`src/rtl/eb1_dec_trig_hit_pipe_pkg.sv`:
```
// Shared types for the i0 trigger-hit pipeline (D -> X -> R).
package eb1_dec_trig_hit_pipe_pkg;

    // Trigger count the stage packet is sized for; chain pairs are {0,1}, {2,3}, ...
    localparam int EB1_NUM_TRIG = 4;

    // One stage worth of trigger-hit state, used for both the X and R registers.
    typedef struct packed {
        logic                    valid;
        logic [EB1_NUM_TRIG-1:0] hit;
        logic                    halt;
        logic                    exc;
    } eb1_trig_hit_pkt_t;

    localparam eb1_trig_hit_pkt_t EB1_TRIG_PKT_IDLE = '0;

endpackage

```
`src/rtl/eb1_dec_trig_hit_pipe_if.sv`:
```
// Decode-side inputs and R-stage trigger outputs of the hit pipeline.
interface eb1_dec_trig_hit_pipe_if
    import eb1_dec_trig_hit_pipe_pkg::*;
#(
    parameter int NUM_TRIG = EB1_NUM_TRIG
);
    logic [NUM_TRIG-1:0] dec_i0_trigger_match_d;
    logic                dec_i0_valid_d;
    logic                dec_d_adv;
    logic                dec_x_adv;
    logic                dec_tlu_flush_lower_r;
    logic [NUM_TRIG-1:0] mtdata1_chain;
    logic [NUM_TRIG-1:0] mtdata1_action;
    logic                dec_tlu_dbg_mode;

    logic                dec_i0_trigger_valid_r;
    logic [NUM_TRIG-1:0] dec_i0_trigger_hit_r;
    logic                dec_i0_trigger_halt_r;
    logic                dec_i0_trigger_exc_r;

    // Decode/TLU side: drives match, pipeline control and trigger config.
    modport master (
        output dec_i0_trigger_match_d, dec_i0_valid_d, dec_d_adv, dec_x_adv,
               dec_tlu_flush_lower_r, mtdata1_chain, mtdata1_action, dec_tlu_dbg_mode,
        input  dec_i0_trigger_valid_r, dec_i0_trigger_hit_r,
               dec_i0_trigger_halt_r, dec_i0_trigger_exc_r
    );

    // Hit pipeline side.
    modport slave (
        input  dec_i0_trigger_match_d, dec_i0_valid_d, dec_d_adv, dec_x_adv,
               dec_tlu_flush_lower_r, mtdata1_chain, mtdata1_action, dec_tlu_dbg_mode,
        output dec_i0_trigger_valid_r, dec_i0_trigger_hit_r,
               dec_i0_trigger_halt_r, dec_i0_trigger_exc_r
    );

endinterface

```
`src/rtl/eb1_dec_trig_hit_pipe_chain_resolve.sv`:
```
// Combinational D-stage trigger resolution: qualify raw matches, apply pair
// chaining, and reduce the per-trigger action to one halt/exception decision.
module eb1_trig_chain_resolve
    import eb1_dec_trig_hit_pipe_pkg::*;
#(
    parameter int NUM_TRIG = EB1_NUM_TRIG
) (
    input  logic [NUM_TRIG-1:0] match,
    input  logic                valid_d,
    input  logic                dbg_mode,
    input  logic [NUM_TRIG-1:0] chain,
    input  logic [NUM_TRIG-1:0] action,
    output eb1_trig_hit_pkt_t   pkt_d
);

    logic [NUM_TRIG-1:0] q;
    logic [NUM_TRIG-1:0] hit;
    logic [NUM_TRIG-1:0] act_eff;

    // Debug mode and an invalid slot both mask every new match.
    assign q = match & {NUM_TRIG{valid_d & ~dbg_mode}};

    for (genvar k = 0; k < NUM_TRIG; k += 2) begin : g_pair
        logic pair_hit;
        logic unused_chain_odd;

        // Odd chain bits carry no meaning; the even bit owns the pair.
        assign unused_chain_odd = chain[k+1];
        assign pair_hit         = q[k] & q[k+1];

        // A chained pair fires only as a whole and takes the even trigger's action.
        assign hit[k]       = chain[k] ? pair_hit  : q[k];
        assign hit[k+1]     = chain[k] ? pair_hit  : q[k+1];
        assign act_eff[k]   = action[k];
        assign act_eff[k+1] = chain[k] ? action[k] : action[k+1];
    end

    // Halt wins over exception whenever any hit trigger asks for it.
    always_comb begin
        pkt_d       = EB1_TRIG_PKT_IDLE;
        pkt_d.hit   = hit;
        pkt_d.valid = |hit;
        pkt_d.halt  = |(hit & act_eff);
        pkt_d.exc   = (|hit) & ~pkt_d.halt;
    end

endmodule

```
`src/rtl/eb1_dec_trig_hit_pipe.sv`:
```
// i0 trigger-hit pipeline: resolves hits at D, carries them through X and
// presents a one-cycle, flush-qualified pulse at R. NUM_TRIG must be even and
// equal to EB1_NUM_TRIG, which sizes the stage packet.
module eb1_dec_trig_hit_pipe
    import eb1_dec_trig_hit_pipe_pkg::*;
#(
    parameter int NUM_TRIG = EB1_NUM_TRIG
) (
    input logic                     clk,
    input logic                     rst_l,
    eb1_dec_trig_hit_pipe_if.slave  tif
);

    eb1_trig_hit_pkt_t pkt_d;
    eb1_trig_hit_pkt_t x_d, x_q;
    eb1_trig_hit_pkt_t r_d, r_q;

    eb1_trig_chain_resolve #(.NUM_TRIG(NUM_TRIG)) u_resolve (
        .match    (tif.dec_i0_trigger_match_d),
        .valid_d  (tif.dec_i0_valid_d),
        .dbg_mode (tif.dec_tlu_dbg_mode),
        .chain    (tif.mtdata1_chain),
        .action   (tif.mtdata1_action),
        .pkt_d    (pkt_d)
    );

    // X stage: flush clears, D advance loads, X draining without a refill leaves a bubble.
    always_comb begin
        x_d = x_q;
        if (tif.dec_tlu_flush_lower_r) begin
            x_d = EB1_TRIG_PKT_IDLE;
        end else if (tif.dec_d_adv) begin
            x_d = pkt_d;
        end else if (tif.dec_x_adv) begin
            x_d = EB1_TRIG_PKT_IDLE;
        end
    end

    // R stage: a single-cycle pulse per retirement, so a stalled hit never repeats.
    always_comb begin
        r_d = EB1_TRIG_PKT_IDLE;
        if (tif.dec_x_adv && !tif.dec_tlu_flush_lower_r) begin
            r_d = x_q;
        end
    end

    // Stage registers, cleared asynchronously on reset.
    always_ff @(posedge clk or negedge rst_l) begin
        if (!rst_l) begin
            x_q <= EB1_TRIG_PKT_IDLE;
            r_q <= EB1_TRIG_PKT_IDLE;
        end else begin
            x_q <= x_d;
            r_q <= r_d;
        end
    end

    // Outputs come straight off the R flops.
    assign tif.dec_i0_trigger_valid_r = r_q.valid;
    assign tif.dec_i0_trigger_hit_r   = r_q.hit;
    assign tif.dec_i0_trigger_halt_r  = r_q.halt;
    assign tif.dec_i0_trigger_exc_r   = r_q.exc;

endmodule
```
`src/flat_wrapper.sv`:
```
// flat-port wrapper written by rule: the top's interface ports become plain ports
module eb1_dec_trig_hit_pipe_flat import eb1_dec_trig_hit_pipe_pkg::*;
#(
    parameter int NUM_TRIG = EB1_NUM_TRIG
)
  (clk, rst_l, tif_dec_i0_trigger_match_d, tif_dec_i0_valid_d, tif_dec_d_adv, tif_dec_x_adv, tif_dec_tlu_flush_lower_r, tif_mtdata1_chain, tif_mtdata1_action, tif_dec_tlu_dbg_mode, tif_dec_i0_trigger_valid_r, tif_dec_i0_trigger_hit_r, tif_dec_i0_trigger_halt_r, tif_dec_i0_trigger_exc_r);
  eb1_dec_trig_hit_pipe_if #(.NUM_TRIG(NUM_TRIG)) tif_i ();
  input logic clk;
  input logic rst_l;
  input wire logic [$bits(tif_i.dec_i0_trigger_match_d)-1:0] tif_dec_i0_trigger_match_d;
  input wire logic [$bits(tif_i.dec_i0_valid_d)-1:0] tif_dec_i0_valid_d;
  input wire logic [$bits(tif_i.dec_d_adv)-1:0] tif_dec_d_adv;
  input wire logic [$bits(tif_i.dec_x_adv)-1:0] tif_dec_x_adv;
  input wire logic [$bits(tif_i.dec_tlu_flush_lower_r)-1:0] tif_dec_tlu_flush_lower_r;
  input wire logic [$bits(tif_i.mtdata1_chain)-1:0] tif_mtdata1_chain;
  input wire logic [$bits(tif_i.mtdata1_action)-1:0] tif_mtdata1_action;
  input wire logic [$bits(tif_i.dec_tlu_dbg_mode)-1:0] tif_dec_tlu_dbg_mode;
  output wire logic [$bits(tif_i.dec_i0_trigger_valid_r)-1:0] tif_dec_i0_trigger_valid_r;
  output wire logic [$bits(tif_i.dec_i0_trigger_hit_r)-1:0] tif_dec_i0_trigger_hit_r;
  output wire logic [$bits(tif_i.dec_i0_trigger_halt_r)-1:0] tif_dec_i0_trigger_halt_r;
  output wire logic [$bits(tif_i.dec_i0_trigger_exc_r)-1:0] tif_dec_i0_trigger_exc_r;
  assign tif_i.dec_i0_trigger_match_d = tif_dec_i0_trigger_match_d;
  assign tif_i.dec_i0_valid_d = tif_dec_i0_valid_d;
  assign tif_i.dec_d_adv = tif_dec_d_adv;
  assign tif_i.dec_x_adv = tif_dec_x_adv;
  assign tif_i.dec_tlu_flush_lower_r = tif_dec_tlu_flush_lower_r;
  assign tif_i.mtdata1_chain = tif_mtdata1_chain;
  assign tif_i.mtdata1_action = tif_mtdata1_action;
  assign tif_i.dec_tlu_dbg_mode = tif_dec_tlu_dbg_mode;
  assign tif_dec_i0_trigger_valid_r = tif_i.dec_i0_trigger_valid_r;
  assign tif_dec_i0_trigger_hit_r = tif_i.dec_i0_trigger_hit_r;
  assign tif_dec_i0_trigger_halt_r = tif_i.dec_i0_trigger_halt_r;
  assign tif_dec_i0_trigger_exc_r = tif_i.dec_i0_trigger_exc_r;
  eb1_dec_trig_hit_pipe #(.NUM_TRIG(NUM_TRIG)) u_core (.clk(clk), .rst_l(rst_l), .tif(tif_i));
endmodule
```
`config.mk`:
```
export PLATFORM = ihp-sg13g2
export DESIGN_NAME = eb1_dec_trig_hit_pipe_flat
export DESIGN_NICKNAME = d
export VERILOG_FILES = /design/src/rtl/eb1_dec_trig_hit_pipe_pkg.sv /design/src/rtl/eb1_dec_trig_hit_pipe_if.sv /design/src/rtl/eb1_dec_trig_hit_pipe_chain_resolve.sv /design/src/rtl/eb1_dec_trig_hit_pipe.sv /design/src/flat_wrapper.sv
export SDC_FILE = /design/constraint.sdc
export NUM_CORES = 1
export LEC_CHECK = 0
export ABC_AREA = 1
export BUFFER_PORTS_ARGS = -buffer_cell sg13g2_buf_2
export CAP_MARGIN = 10
export CELL_PAD_IN_SITES_DETAIL_PLACEMENT = 1
export CELL_PAD_IN_SITES_GLOBAL_PLACEMENT = 2
export CORE_AREA = 18 18 81 84
export DETAILED_ROUTE_END_ITERATION = 7
export DIE_AREA = 0 0 99 102
export HOLD_SLACK_MARGIN = 0.02
export PLACE_DENSITY_LB_ADDON = 0.1
export SYNTH_ARGS = -nofsm -noshare
export SYNTH_HDL_FRONTEND = slang
export SYNTH_HIERARCHICAL = 1
export SYNTH_SLANG_ARGS = --single-unit
```
`constraint.sdc`:
```
create_clock -name clk -period 1.02 [get_ports clk]
set_input_delay 0.204 -clock clk [delete_from_list [all_inputs] [get_ports clk]]
set_output_delay 0.204 -clock clk [all_outputs]
set_load 0.005 [all_outputs]
```
After elaboration in Yosys (flattened, before gate mapping)

Index checks and enable logic that the tools add are counted.
Widths: inputs -> output; s select.

Register bits: 14
Input bits: 19
Output and inout bits: 7

Multiplexer cells: 10
Bitwise operators: 8
Reduce and logical (&&, ||, !) cells: 5

Operator list:

| kind              | count |
|---|---|
| $mux 7            | 4 |
| $and 4x4->4       | 2 |
| $reduce_or 4->1   | 2 |
| $mux 1            | 6 |
| $and 1x1->1       | 4 |
| $reduce_bool 3->1 | 1 |
| $not 1->1         | 2 |
| $logic_and 1x1->1 | 1 |
| $logic_not 1->1   | 1 |

Depth between registers and ports, before layout

Gate-level depths: netlist (run 1).

Word-level depth: 11
Mapped depth: 8

Modules after synthesis

The synthesis (run 1) kept the hierarchy.

Modules (own cells, without submodules):

| module                 | instances | cells an instance | area each (µm²) |
|---|---|---|---|
| eb1_dec_trig_hit_pipe  | 1         | 46                | 958.0 |
| eb1_trig_chain_resolve | 1         | 30                | 270.3 |

Worst setup path after synthesis (run 1)

Ideal clock, no wire load.

Kind: input to register
Start: input port tif_dec_tlu_dbg_mode
End: register u_core/x_q[0] in the netlist's numbering
Library setup time: 0.117 ns
Arrival: 0.643 ns
Data required time: 0.903 ns
Slack: 0.260 ns
Stages: 8
Path buffers: 0
Cells stage by stage: inv_4 nand3_1 nor2_2 nor2_1 nand2_2 nor2b_2 nand2_1 nand2_1

RTL lines:

| element              | line                        | RTL |
|---|---|---|
| start, declared      | flat_wrapper.sv:17          | `input wire logic [$bits(tif_i.dec_tlu_dbg_mode)-1:0] tif_dec_tlu_dbg_mode;` |
| end signal, assigned | eb1_dec_trig_hit_pipe.sv:50 | `x_q <= EB1_TRIG_PKT_IDLE;` |
| end signal, assigned | eb1_dec_trig_hit_pipe.sv:53 | `x_q <= x_d;` |
| end, declared        | eb1_dec_trig_hit_pipe.sv:15 | `eb1_trig_hit_pkt_t x_d, x_q;` |

==> results of run 1 <==
## where the power goes
group / internal [mW] / total (mW) / switching, mW
registers: 0.747 / 0.749 / 0.00235
clock network: 0.0591 / 0.158 / 0.0983
logic: 0.0381 / 0.0817 / 0.0436
total: 0.844 / 0.989 / 0.144
## logic make-up (layout without fill, tap and decap cells)
kind of cell  count (synthesis)  in the layout  share of synthesized area, %
simple gates                 56             56                          40.8
buf+inv                       6             33                          3.40
flops                        14             14                          55.8
## per-layer routing
| layer | GRT usage [%] | up-vias |
|---|---|---|
| Metal5 | 0 | - |
| Metal4 | 0 | 0 |
| Metal3 | 4.50 | 2 |
| Metal2 | 8.79 | 212 |
| Metal1 | - | 305 |
## through the flow
step	util [%]	hold slack, ns
after CTS	36.7	0.230
final	36.7	0.233
after detailed placement	36.1	0.266
after floorplan	-	0.257
after global placement	36.1	0.261
after global routing	36.7	0.224
## final cells by class
class,instances,area share (%)
Clock buffer,3,1.85
Inverter,6,2.83
Multi-Input combinational cell,56,34.0
Sequential cell,14,46.6
Timing Repair Buffer,24,14.8
## worst min path at each step
stage | slack, ns | start | endpoint
after floorplan | 0.26 | u_core/x_q[0]$_DFFE_PN0P_ | u_core/tif.dec_i0_trigger_exc_r$_DFF_PN0_
after global placement | 0.26 | u_core/x_q[5]$_DFFE_PN0P_ | u_core/tif.dec_i0_trigger_hit_r[3]$_DFF_PN0_
after detailed placement | 0.27 | u_core/x_q[6]$_DFFE_PN0P_ | u_core/tif.dec_i0_trigger_valid_r$_DFF_PN0_
after CTS | 0.23 | tif_dec_x_adv | u_core/tif.dec_i0_trigger_halt_r$_DFF_PN0_
after global routing | 0.22 | tif_dec_x_adv | u_core/tif.dec_i0_trigger_hit_r[0]$_DFF_PN0_
final | 0.23 | tif_dec_x_adv | u_core/tif.dec_i0_trigger_halt_r$_DFF_PN0_
## synth_stat cells
cell	instances	area, sq um
nor3_1	4	36.3
inv_4	1	10.9
nor2_2	9	98.0
nand2_1	17	123
inv_1	3	16.3
nor2b_1	7	63.5
inv_2	2	14.5
nor2b_2	2	25.4
nand2_2	1	10.9
dfrbpq_1	14	686
nand3_1	11	99.8
nor2_1	4	29.0
nand2b_2	1	14.5
## critical path: stages
cell	delay, ns
buf_2	0.07
inv_4	0.03
nand3_1	0.11
nor2_2	0.09
nor2_1	0.05
nand2_2	0.04
nor2b_2	0.09
nand2_1	0.06
nand2_1	0.04
## flip-flops by register name (all words and copies together) (netlist names)
register	cells
u_core/tif.dec_i0_trigger_valid_r	1
u_core/tif.dec_i0_trigger_exc_r	1
u_core/tif.dec_i0_trigger_hit_r	4
u_core/tif.dec_i0_trigger_halt_r	1
u_core/x_q	7
==> impl_metrics.py, run 1 <==
metrics = {
    "status": {
        "outcome": "finished, final reports clean",
    },
    "sta": {
        "setup_slack_ns": 0.300,
        "finalHoldViolCount": 0,
        "slew_viol_final": 0,
        "worstMarginPinSlew_ns": 0.133,
        "period_needed_ns": 0.720,
        "fanout_violations": 0,
        "fin_setup_tns_ns": 0,
        "timing.final.crit_share_pct": 70.6,
        "setup_viol": 0,
        "rsz0062_at_grt": "false",
        "slew_headroom_pct": 94.7,
        "fin_worst_skew_ns": 0.00145,
        "timing.fmax_ghz": 1.39,
    },
    "die": {
        "dieHeight_um": 102,
        "die_x_um": 99,
        "dieArea_sq_um": 10100,
        "start_util_pct": 30.6,
        "core-area_sq_um": 4010,
        "rows": 17,
        "ioPinCount": 26,
        "num_tap_cells": 0,
    },
    "logic_synthesis": {
        "yosys_warnings": 5,
        "syn-num-nets": 95,
        "synth_seq_area_share_pct": 55.8,
        "ys_ff_latch": 14,
        "synth_cell_types": 13,
        "syn_area_sq_um": 1230,
        "synthCells": 76,
        "avgSynthCellArea_sq_um": 16.2,
    },
    "routing": {
        "viasPerCell": 5.04,
        "drt-metal2-wl_mm": 1.20,
        "firstDrtPassIters": 4,
        "dr_wl_metal3_um": 865,
        "wl_per_cell_um": 20.1,
        "wirelength_mm": 2.07,
        "dr_total_vias": 519,
        "ant_nets": 0,
        "drc": 0,
        "drt_iter0_markers": 20,
        "wl_metal4_um": 3,
        "routed.top_layer": "Metal4",
    },
    "cells_and_area": {
        "antenna_cells": 0,
        "final_nets": 124,
        "stdcell_area_sq_um": 1470,
        "area_growth_pct": 19.9,
        "fin_cells": 103,
        "multi_input_area_sq_um": 501,
        "layout_common_cells": "buf_2 (27), nand2_1 (17), dfrbpq_1 (14)",
        "regArea_sq_um": 686,
        "drive_above_1_share_pct": 41.7,
        "final_common_cell": "buf_2",
        "fill_cells": 301,
    },
    "cts": {
        "clk_pin_slew_worst_paths_ns": 0.07,
        "cts_hold_repair.buffers": 0,
        "cts.repair.resized": 0,
        "clk-insertion-delay-late_ns": 0.17,
        "cts_setup_buffers": 0,
        "cts-root-buf": "buf_2",
        "cts.path.max_buffers": 2,
        "cts_sinks": 14,
        "htreeDepth": 1,
        "cts_made_buffers": 3,
        "cts_tree": "built",
    },
    "worst_setup_path": {
        "required_ns": 1.08,
        "rrSetupSlack_ns": 0.58,
        "cp-endpoint": "u_core/x_q[0]$_DFFE_PN0P_",
        "crit_path_start": "tif_dec_tlu_dbg_mode",
        "cp-start-kind": "input port",
        "cp.arrival_ns": 0.78,
        "reg2regPathDepth": 2,
        "endpoint_kind": "flip-flop",
        "timing.rr.start": "u_core/x_q[4]$_DFFE_PN0P_",
        "path_max_fanout": 4,
        "crit_type": "in2reg",
        "r2r_end": "u_core/x_q[4]$_DFFE_PN0P_",
    },
    "grt": {
        "grt_pass1_wl_mm": 3.55,
        "grt_util_all_layers_pct": 3.21,
        "grt_pass1_vias": 591,
        "antenna_found_initial": 0,
        "overflow": 0,
        "grt_max_degree": 9,
    },
    "hold_path": {
        "min_path_cells": 3,
        "hold_path.class": "in2reg",
    },
    "power": {
        "cellPowerDensity_nw_per_um2": 671,
        "ir_drop_mv": 2.04,
        "leakagePower_nw": 154,
        "total_power_mw": 0.989,
    },
    "placement": {
        "place_hpwl_mm": 1.79,
        "dp_slack_ns": 0.111,
        "portBuffers": 23,
        "dpl_cell_area_sq_um": 1450,
        "finalWeightedCongestion": 0.488,
        "dp.cells": 100,
    },
    "job": {
        "cap_violations": 0,
    },
}
Power figures use the tool's default switching activity.
==> inputs of run 2 (changes only) <==
ABC_AREA = 0   (was 1)
CORE_AREA = unset   (was 18 18 81 84)
CORE_UTILIZATION = 32   (was unset)
DIE_AREA = unset   (was 0 0 99 102)
clock period = 0.8 ns   (was 1.02 ns; I/O delays follow)
==> run 2 against run 1 <==
Net effect: critical path depth decreased by 1; core utilization increased by 6.4 points; worst hold slack got worse by 0.024 ns; via count increased by 10%.
==> impl_metrics.py, run 2 <==
metrics = {
    "status": {
        "outcome": "finished, final reports clean",
    },
    "cells_and_area": {
        "area_growth_pct": 29.3,
        "largest_reg_flops": 7,
        "final_common_cell": "buf_2",
        "fill_cells": 275,
        "layout_common_cells": "buf_2 (25), buf_1 (14), dfrbpq_1 (14)",
        "final_util_pct": 43.2,
        "antenna_cells": 0,
        "final_nets": 129,
        "fin_cells": 108,
        "drive_above_1_share_pct": 30.6,
        "top_register": "u_core/x_q",
    },
    "routing": {
        "wirelength_mm": 2.24,
        "dr_total_vias": 572,
        "firstDrtPassIters": 4,
        "viasPerCell": 5.30,
        "wl_per_cell_um": 20.7,
        "ant_nets": 0,
        "drc": 0,
        "drt_iter0_markers": 30,
    },
    "grt": {
        "grt_pass1_vias": 661,
        "antenna_found_initial": 0,
        "grt_max_degree": 9,
        "grt_util_all_layers_pct": 3.48,
        "grt_pass1_wl_mm": 3.60,
        "overflow": 0,
    },
    "cts": {
        "cts_hold_repair.buffers": 0,
        "cts_setup_buffers": 0,
        "cts_sinks": 14,
        "cts_tree": "built",
        "cts.path.max_buffers": 2,
        "clk-insertion-delay-late_ns": 0.17,
        "cts.repair.resized": 0,
        "clk_pin_slew_worst_paths_ns": 0.07,
        "cts-root-buf": "buf_2",
        "htreeDepth": 1,
        "cts_made_buffers": 3,
    },
    "logic_synthesis": {
        "ys_ff_latch": 14,
        "synth_largest_area_cell": "dfrbpq_1",
        "synth_xor_area_share_pct": 0,
        "yosysMostFrequentCell": "dfrbpq_1",
        "synth_top_area_share_pct": 54.9,
        "yosys_warnings": 5,
        "synth_compound_area_share_pct": 6.82,
        "syn_area_sq_um": 1250,
        "synth_cell_types": 16,
        "avgSynthCellArea_sq_um": 18.4,
        "synthSimpleGateAreaFrac_pct": 35.6,
        "synth_ff_type": "dfrbpq_1",
        "synth.area.top_cells": "dfrbpq_1 (55%), nand2b_1 (7.3%), nand3b_1 (7.1%)",
        "syn-num-nets": 87,
        "synth_common_cells": "dfrbpq_1 (14), nand2b_1 (10), and2_1 (8), nand3b_1 (7), o21ai_1 (7)",
        "synthCells": 68,
        "synth_mux_area_share_pct": 0,
        "synth_seq_area_share_pct": 54.9,
        "synth_comb_area_leader": "simple AND/OR/NAND/NOR gates",
    },
    "die": {
        "start_util_pct": 33.4,
        "core-area_sq_um": 3740,
        "num_tap_cells": 0,
        "dieHeight_um": 97.5,
        "rows": 16,
        "dieArea_sq_um": 9510,
        "ioPinCount": 26,
        "die_x_um": 97.5,
    },
    "placement": {
        "finalWeightedCongestion": 0.497,
        "dp_slack_ns": -0.135,
        "place_hpwl_mm": 1.90,
        "portBuffers": 23,
        "dp.cells": 105,
    },
    "hold_path": {
        "hold_path.class": "in2reg",
    },
    "power": {
        "leakagePower_nw": 130,
        "ir_drop_mv": 1.80,
        "cellPowerDensity_nw_per_um2": 792,
        "total_power_mw": 1.28,
    },
    "worst_setup_path": {
        "path_max_fanout": 2,
        "crit_type": "in2reg",
        "cp-start-kind": "input port",
        "cp.arrival_ns": 0.79,
        "endpoint_kind": "flip-flop",
        "required_ns": 0.85,
    },
    "job": {
        "cap_violations": 0,
    },
    "sta": {
        "setup_slack_ns": 0.0551,
        "slew_headroom_pct": 93.9,
        "timing.fmax_ghz": 1.34,
        "setup_viol": 0,
        "worstMarginPinSlew_ns": 0.154,
        "finalHoldViolCount": 0,
        "hold_ws_ns": 0.208,
        "slew_viol_final": 0,
        "timing.final.crit_share_pct": 93.1,
        "rsz0062_at_grt": "false",
        "fanout_violations": 0,
        "period_needed_ns": 0.745,
        "fin_worst_skew_ns": 0.000528,
    },
}
==> run 2: cell count changes in the layout (fill, tap and decap cells not counted), sizes merged, moves of 5 or more <==
cell,delta
nand2,-18
buf,+15
nor2,-12
nand2b,+11
nand3,-11
and2,+8
nand3b,+7
nor2b,-7
o21ai,+7
nand4,+5
==> run 2: routing by layer <==
metal,wire length (um),GRT usage (%),vias up
Metal3,955,5.23,6
Metal4,37,0,0
Metal5,0,0,-
Metal2,1250,9.21,239
Metal1,-,-,327
==> run 2: cell type report <==
class / count / area, sq um / area share (%)
multi-input combinational: 50 / 530 / 32.8
sequential: 14 / 686 / 42.4
timing repair buffer: 39 / 363 / 22.4
clock buffer: 3 / 27.2 / 1.68
inverter: 2 / 10.9 / 0.673
==> run 2: metrics by stage <==
stage	area, sq um	TNS [ns]
2_1_floorplan	1250	0
6_report	1620	0
3_5_place_dp	1570	-0.565
4_1_cts	1600	0
3_3_place_gp	1570	-0.504
5_1_grt	1620	0
==> run 2: worst paths after layout <==
| check | cells after the start | start | endpoint | slack [ns] |
|---|---|---|---|---|
| max in group asynchronous | 2 | rst_l | u_core/x_q[1]$_DFFE_PN0P_ | 0.41 |
| min reg2reg | 1 | u_core/x_q[2]$_DFFE_PN0P_ | u_core/tif.dec_i0_trigger_hit_r[0]$_DFF_PN0_ | 0.28 |
| max reg2reg | 2 | u_core/x_q[6]$_DFFE_PN0P_ | u_core/x_q[6]$_DFFE_PN0P_ | 0.34 |
| max | 8 | tif_dec_i0_trigger_match_d[3] | u_core/x_q[0]$_DFFE_PN0P_ | 0.06 |
| min in group asynchronous | 1 | rst_l | u_core/tif.dec_i0_trigger_hit_r[1]$_DFF_PN0_ | 0.23 |
| min | 3 | tif_dec_d_adv | u_core/x_q[3]$_DFFE_PN0P_ | 0.21 |
==> run 2: kinds of logic after synthesis <==
logic type,after synthesis
flip-flops,14
buffers and inverters,4
AO/OA/AOI/OAI,9
AND/OR/NAND/NOR,41
==> run 2: report_power, final <==
group          internal (mW)  total (mW)  switching [mW]
combinational         0.0757       0.133          0.0576
sequential             0.950       0.953         0.00246
clock                 0.0752       0.195           0.119
total                   1.10        1.28           0.179
==> run 2: worst max-delay path: stages <==
cell and delay, ns:
buf_2 0.06, nand2b_2 0.08, buf_1 0.07, a22oi_1 0.09
and2_1 0.11, nor3_2 0.09, nand3b_1 0.10, o21ai_1 0.04
